**config.mk**
```make
export PLATFORM = asap7
export DESIGN_NAME = t2mi_pace_ctrl
export DESIGN_NICKNAME = d
export VERILOG_FILES = /design/src/rtl/t2mi_pace_ctrl_pkg.sv /design/src/rtl/t2mi_rate_nco.sv /design/src/rtl/t2mi_pace_ctrl.sv
export SDC_FILE = /design/constraint.sdc
export NUM_CORES = 1
export LEC_CHECK = 0
export ABC_AREA = 1
export BUFFER_PORTS_ARGS = -buffer_cell BUFx3_ASAP7_75t_R
export CAP_MARGIN = 10
export CORE_MARGIN = 1
export CORE_UTILIZATION = 59
export CORNER = BC
export CTS_CLUSTER_SIZE = 14
export DETAILED_ROUTE_END_ITERATION = 6
export PLACE_DENSITY = 0.83
export SLEW_MARGIN = 5
export SYNTH_ARGS = -nofsm -noshare
export SYNTH_HDL_FRONTEND = slang
export SYNTH_HIERARCHICAL = 1
export SYNTH_MINIMUM_KEEP_SIZE = 0
export SYNTH_SLANG_ARGS = --single-unit
```
**constraint.sdc**
```tcl
# times in ps, capacitances in fF
create_clock -name CLK -period 400 [get_ports CLK]
set_clock_uncertainty 10 [all_clocks]
set_input_delay 0 -clock CLK [delete_from_list [all_inputs] [get_ports CLK]]
set_output_delay 0 -clock CLK [all_outputs]
set_load 5 [all_outputs]
```
**src/rtl/t2mi_pace_ctrl_pkg.sv**
```systemverilog
// Shared encodings for the T2-MI pacing controller: packetizer monitor
// states, controller states and the credit ceiling.
package t2mi_pace_ctrl_pkg;

  localparam int unsigned CREDIT_MAX = 15;

  typedef enum logic [3:0] {
    PS_HEADER = 4'd0,
    PS_UP     = 4'd3,
    PS_CRC32  = 4'd7
  } pkt_state_e;

  typedef enum logic [1:0] {
    ST_IDLE,
    ST_PRIME,
    ST_RUN,
    ST_DRAIN
  } ctrl_state_e;

endpackage

```
**src/rtl/t2mi_rate_nco.sv**
```systemverilog
// Fractional-rate credit generator: phase accumulator whose carry-out
// mints one credit, held in a saturating counter.
module t2mi_rate_nco #(
  parameter int unsigned ACC_W      = 24,
  parameter int unsigned CREDIT_MAX = 15
) (
  input  logic             CLK,
  input  logic             RST,
  input  logic             clear,
  input  logic [ACC_W-1:0] rate_inc,
  input  logic             consume,
  output logic             credit_avail
);

  localparam int unsigned CW = $clog2(CREDIT_MAX + 1);

  logic [ACC_W-1:0] acc;
  logic [CW-1:0]    credits;
  logic [ACC_W:0]   sum;
  logic             carry;

  always_comb begin
    sum          = {1'b0, acc} + {1'b0, rate_inc};
    carry        = sum[ACC_W];
    credit_avail = (credits != '0) || carry;
  end

  always_ff @(posedge CLK or negedge RST) begin
    if (!RST) begin
      acc     <= '0;
      credits <= '0;
    end else if (clear) begin
      acc     <= '0;
      credits <= '0;
    end else begin
      acc <= sum[ACC_W-1:0];
      if (carry && !consume && (credits != CW'(CREDIT_MAX)))
        credits <= credits + 1'b1;
      else if (!carry && consume && (credits != '0))
        credits <= credits - 1'b1;
    end
  end

endmodule

```
**src/rtl/t2mi_pace_ctrl.sv**
```systemverilog
// Paces the T2-MI packetizer clock-enable from a credit NCO, gated by FIFO
// priming/backpressure, and stops only on packet boundaries.
module t2mi_pace_ctrl
  import t2mi_pace_ctrl_pkg::*;
#(
  parameter int unsigned ACC_W         = 24,
  parameter int unsigned CREDIT_MAX    = t2mi_pace_ctrl_pkg::CREDIT_MAX,
  parameter int unsigned USEDW_W       = 11,
  parameter int unsigned DRAIN_TIMEOUT = 65535
) (
  input  logic               CLK,
  input  logic               RST,
  input  logic               run,
  input  logic [ACC_W-1:0]   rate_inc,
  input  logic [USEDW_W-1:0] prime_level,
  input  logic [USEDW_W-1:0] afull_level,
  input  logic [USEDW_W-1:0] ts_usedw,
  input  logic               ts_empty,
  input  logic [USEDW_W-1:0] out_usedw,
  input  logic [3:0]         pkt_state,
  output logic               ena_ts2t2mi,
  output logic               busy,
  output logic               underflow,
  output logic               drain_timeout,
  output logic [15:0]        stall_cnt
);

  localparam int unsigned DCNT_W = $clog2(DRAIN_TIMEOUT + 1);

  ctrl_state_e       state, state_next;
  logic [3:0]        prev_pkt_state;
  logic [DCNT_W-1:0] drain_cnt;
  logic              credit_avail, fire, boundary, stall;
  logic              restart, timeout_hit, drain_clr, drain_inc;

  // The credit is charged when the enable is issued, not when the registered
  // enable is seen, so one credit can never yield two enables.
  t2mi_rate_nco #(
    .ACC_W      (ACC_W),
    .CREDIT_MAX (CREDIT_MAX)
  ) u_nco (
    .CLK          (CLK),
    .RST          (RST),
    .clear        (state == ST_IDLE),
    .rate_inc     (rate_inc),
    .consume      (fire),
    .credit_avail (credit_avail)
  );

  always_comb begin
    boundary = (prev_pkt_state == PS_CRC32) && (pkt_state == PS_HEADER);
    fire     = ((state == ST_RUN) || (state == ST_DRAIN)) && credit_avail &&
               (out_usedw < afull_level);
    stall    = ena_ts2t2mi && (pkt_state == PS_UP) && ts_empty;
    busy     = (state != ST_IDLE);
  end

  always_comb begin
    state_next  = state;
    restart     = 1'b0;
    timeout_hit = 1'b0;
    drain_clr   = 1'b0;
    drain_inc   = 1'b0;
    case (state)
      ST_IDLE:
        if (run) begin
          state_next = ST_PRIME;
          restart    = 1'b1;
        end
      ST_PRIME:
        if (!run)                           state_next = ST_IDLE;
        else if (ts_usedw >= prime_level)   state_next = ST_RUN;
      ST_RUN:
        if (!run) begin
          state_next = ST_DRAIN;
          drain_clr  = 1'b1;
        end
      ST_DRAIN:
        if (run)           state_next = ST_RUN;
        else if (boundary) state_next = ST_IDLE;
        else if (drain_cnt == DCNT_W'(DRAIN_TIMEOUT)) begin
          state_next  = ST_IDLE;
          timeout_hit = 1'b1;
        end else       drain_inc = 1'b1;
      default:         state_next = ST_IDLE;
    endcase
  end

  always_ff @(posedge CLK or negedge RST) begin
    if (!RST) state <= ST_IDLE;
    else      state <= state_next;
  end

  always_ff @(posedge CLK or negedge RST) begin
    if (!RST) begin
      prev_pkt_state <= '0;
      drain_cnt      <= '0;
      ena_ts2t2mi    <= 1'b0;
      underflow      <= 1'b0;
      drain_timeout  <= 1'b0;
      stall_cnt      <= '0;
    end else begin
      prev_pkt_state <= pkt_state;
      ena_ts2t2mi    <= fire;
      if (drain_clr)      drain_cnt <= '0;
      else if (drain_inc) drain_cnt <= drain_cnt + 1'b1;
      if (restart) begin
        underflow     <= 1'b0;
        drain_timeout <= 1'b0;
        stall_cnt     <= '0;
      end else begin
        if (stall) begin
          underflow <= 1'b1;
          if (stall_cnt != '1) stall_cnt <= stall_cnt + 1'b1;
        end
        if (timeout_hit) drain_timeout <= 1'b1;
      end
    end
  end

endmodule

```
==> summary.md <==
| Metric | Value |
|---|---|
| Yosys reg bits | `around 70` |
| Share of cells above drive strength 1 | `0.362` |
| Final #Nets | `1,097` |
| DRT antenna net count | `0` |
| Worst min path class | `in -> reg` |
| Core area | `150 µm²` |
| Vias in the first global route | `around 7,000` |
| Vias | `6,878` |
| Initial Util | `0.603` |
| H-tree depth | `3` |
| CTS tree | `built` |
| Filler cell count | `749` |
| Die X | `14.4 µm` |
| Crit-path cells | `INVx1 -> NAND2x1 -> FAx1 -> INVx1 -> NOR2x1 -> OAI21x1 -> OAI21x1 -> NAND2x2 -> AOI21x1 -> INVx1 -> NAND2x1 -> AND2x2 -> OA211x2 -> OAI21x1 -> BUFx2 -> AOI21x1 -> INVx2 -> NAND3x2 -> XOR2x1 -> INVx3 -> NAND2x1 -> AOI21x1 -> OAI21x1` |
| Slowest CP cell | `DFFASRHQNx1` |
| Sequential fraction of the synthesis area | `0.290` |
| Skew-Pair Late Insertion Delay | `just under 50 ps` |
| Synth Instances | `737` |
| Ys async rst share | `1.00` |
| Mean Syn Cell Area | `approximately 0.12 µm²` |
| Status | `complete, no violations` |
| Number of setup violations in the final report | `0` |
| CP peak stage delay | `41 ps` |
| Max cap viols | `0` |
| Peak VDD IR | `0.00511 V` |
| Area used by multi-input combinational logic | `~57 µm²` |
| Total GRT Usage | `0.106` |
| Synth warnings | `33` |
| Slew HR | `0.246` |
| Inserted Diodes | `0` |
| Crit path time final | `382 ps` |
| CTS root buf | `BUFx4` |
| PwrDens | `16,300 nW/µm²` |
| Final hold vios | `0` |
| Fin worst setup slack | `17.7 ps` |
| Critical path endpoint category | `flop` |
| Area growth, synth to finish | `26.1%` |
| R2r setup slk | `18 ps` |
| CP Max Fanout | `5` |
| First-pass GRT wire length | `~3000 µm` |
| Final Cycle Share | `0.956` |
| Synthesized area | `90.2 µm²` |
| Data required, critical path | `roughly 430 ps` |
| CTS Buffer Depth | `2` |
| Routability congestion estimate | `0.569` |
| Kind of critical path | `reg -> reg` |
| Die height | `14.4 µm` |
| Distinct cell type count after synthesis | `44` |
| Final WL | `1730 µm` |
| Final slew viol count | `0` |
| Post-DP HPWL | `1290 µm` |
| CTS Sinks | `69` |
| Clk slew on worst S/H paths | `21 ps` |
| Pre-CTS WS | `18.3 ps` |
| Setup TNS | `0 ps` |
| Die area | `206 µm²` |
| Slew @ Worst Pin | `241 ps` |
| CP most frequent cell | `OAI21x1` |
| Unrepaired setup endpoints after global routing | `no` |
| Input/output buffers | `95` |
| DRC Markers | `0` |
| DR iter-0 viols | `98` |
| Vias/cell | `6.17` |
| GR Overflow Total | `0` |
| Fmax | `2620 MHz` |
| Leakage | `0.0643 µW` |
| CTS buffer count | `9` |
| Drt wl/cell | `roughly 1.6 µm` |
| Drt first pass iters | `4` |
| CP Launch Type | `flop` |
| Ys flop type | `DFFASRHQNx1` |
| Row cnt | `45` |
| Crit path arrival time | `409 ps` |
| I/O pins | `96` |
| Largest net degree at the start of global routing | `70` |
| FF/Latch Area | `26.2 µm²` |
registers in the layout (all words and copies together), names as in the netlist:
| signal | flops |
|---|---|
| drain_cnt | 16 |
| drain_timeout | 1 |
| ena_ts2t2mi | 1 |
| prev_pkt_state | 4 |
| stall_cnt | 16 |
| state | 2 |
| u_nco/acc | 24 |
| u_nco/credits | 4 |
| underflow | 1 |
placed cells by master (no fill, tap or decap), types with 39 or more instances in the layout:
| cell | n |
|---|---|
| NOR2x1 | 92 |
| XOR2x2 | 39 |
| BUFx2 | 116 |
| DFFASRHQNx1 | 69 |
| OAI21x1 | 53 |
| BUFx3 | 98 |
| TIEHIx1 | 69 |
| AOI21x1 | 46 |
| NAND2x1 | 113 |
| INVx1 | 128 |
cells in the mapped netlist, types with 2 or more instances:
master       number  area [µm²]
INVx1           129        5.64
NAND2x1         113        9.89
NOR2x1           92        8.05
DFFASRHQNx1      69        26.2
OAI21x1          53        6.18
AOI21x1          46        5.37
XOR2x2           39        6.25
AND3x1           27        2.36
OA21x2           23        2.35
AO21x1           22        1.92
AND2x2           21        1.84
XNOR2x2          18        2.89
NOR2x2           11        1.60
NAND3x1           7        1.12
NAND2x2           6       0.875
XOR2x1            6        1.05
BUFx2             5       0.365
OR4x1             5       0.510
AND4x1            4       0.408
OR2x2             4       0.350
AOI211x1          3       0.525
BUFx6f            3       0.437
INVx2             3       0.175
MAJx2             3       0.394
AND2x4            2       0.292
AO22x1            2       0.262
INVx3             2       0.146
NOR3x1            2       0.321
TIEHIx1           2      0.0875
logic make-up (layout without fill, tap and decap cells):
logic type      after synthesis  in the layout  synth area share
compound gates              156            156             0.195
xor+xnor                     64             64             0.115
fa+ha+maj                     4              4           0.00663
buf+inv                     143            364            0.0760
flops                        69             69             0.290
other cells                   2             69          0.000970
simple gates                299            299             0.316
routing by layer:
layer  GRT usage  routed length, µm  part of all wire  vias to the layer above
M6             0                  0                 0                        0
M4        0.0346                153             0.088                       51
M7             0                  0                 0                        -
M1             -                  -                 -                     2786
M2         0.218                613              0.35                     3680
M3         0.233                919              0.53                      361
M5        0.0250                 48             0.028                        0
cell type report:
cell class / instances / area share
Inverter: 134 / 0.0525
Tap cell: 90 / 0.0231
Clock buffer: 10 / 0.00961
Timing Repair Buffer: 214 / 0.150
Multi-Input combinational cell: 523 / 0.502
Tie cell: 69 / 0.0265
Sequential cell: 69 / 0.230
Clock inverter: 6 / 0.00666
critical path, delay by kind of cell (launching register included):
kind,cells,cell delay [ps]
AO/OA/AOI/OAI,8,106
AND/OR/NAND/NOR,7,90
buffers and inverters,6,75
flip-flops,1,41
XOR/XNOR,1,26
adder cells (fa/ha/maj),1,18
timing repair:
action,4_1_cts,5_1_grt
endpoints found under the setup margin,0,4
hold buffers,116,0
endpoints found under the hold margin,112,0
setup buffers,0,1
resized for setup,0,1
through the flow:
stage	instances	hold slack [ps]	area [µm²]	power, µW	util
finish	1115	0.184	114	1860	0.761
global route	1115	1.72	114	1920	0.761
CTS	1114	0.445	114	1840	0.760
detailed placement	982	-8.59	103	1560	0.691
global placement	982	-8.79	103	1540	0.691
floorplan	804	-26.9	93.1	1430	-
worst paths after layout:
path,from,endpoint,cells past startpoint
max,u_nco/acc[0]$_DFF_PN0_,u_nco/credits[3]$_DFFE_PN0P_,23
min,rate_inc[13],u_nco/acc[14]$_DFF_PN0_,7
max reg2reg,u_nco/acc[0]$_DFF_PN0_,u_nco/credits[3]$_DFFE_PN0P_,23
min reg2reg,drain_cnt[9]$_DFFE_PN0P_,drain_cnt[9]$_DFFE_PN0P_,1
max in group asynchronous,RST,u_nco/acc[0]$_DFF_PN0_,3
min in group asynchronous,RST,stall_cnt[5]$_DFFE_PN0P_,3
where the power goes:
part / switching, µW / internal [µW]
Combinational: 674 / 579
Sequential: 81.6 / 335
Clock: 111 / 75.6
Total: 867 / 990
No activity file was read; power rests on OpenSTA's default activity.
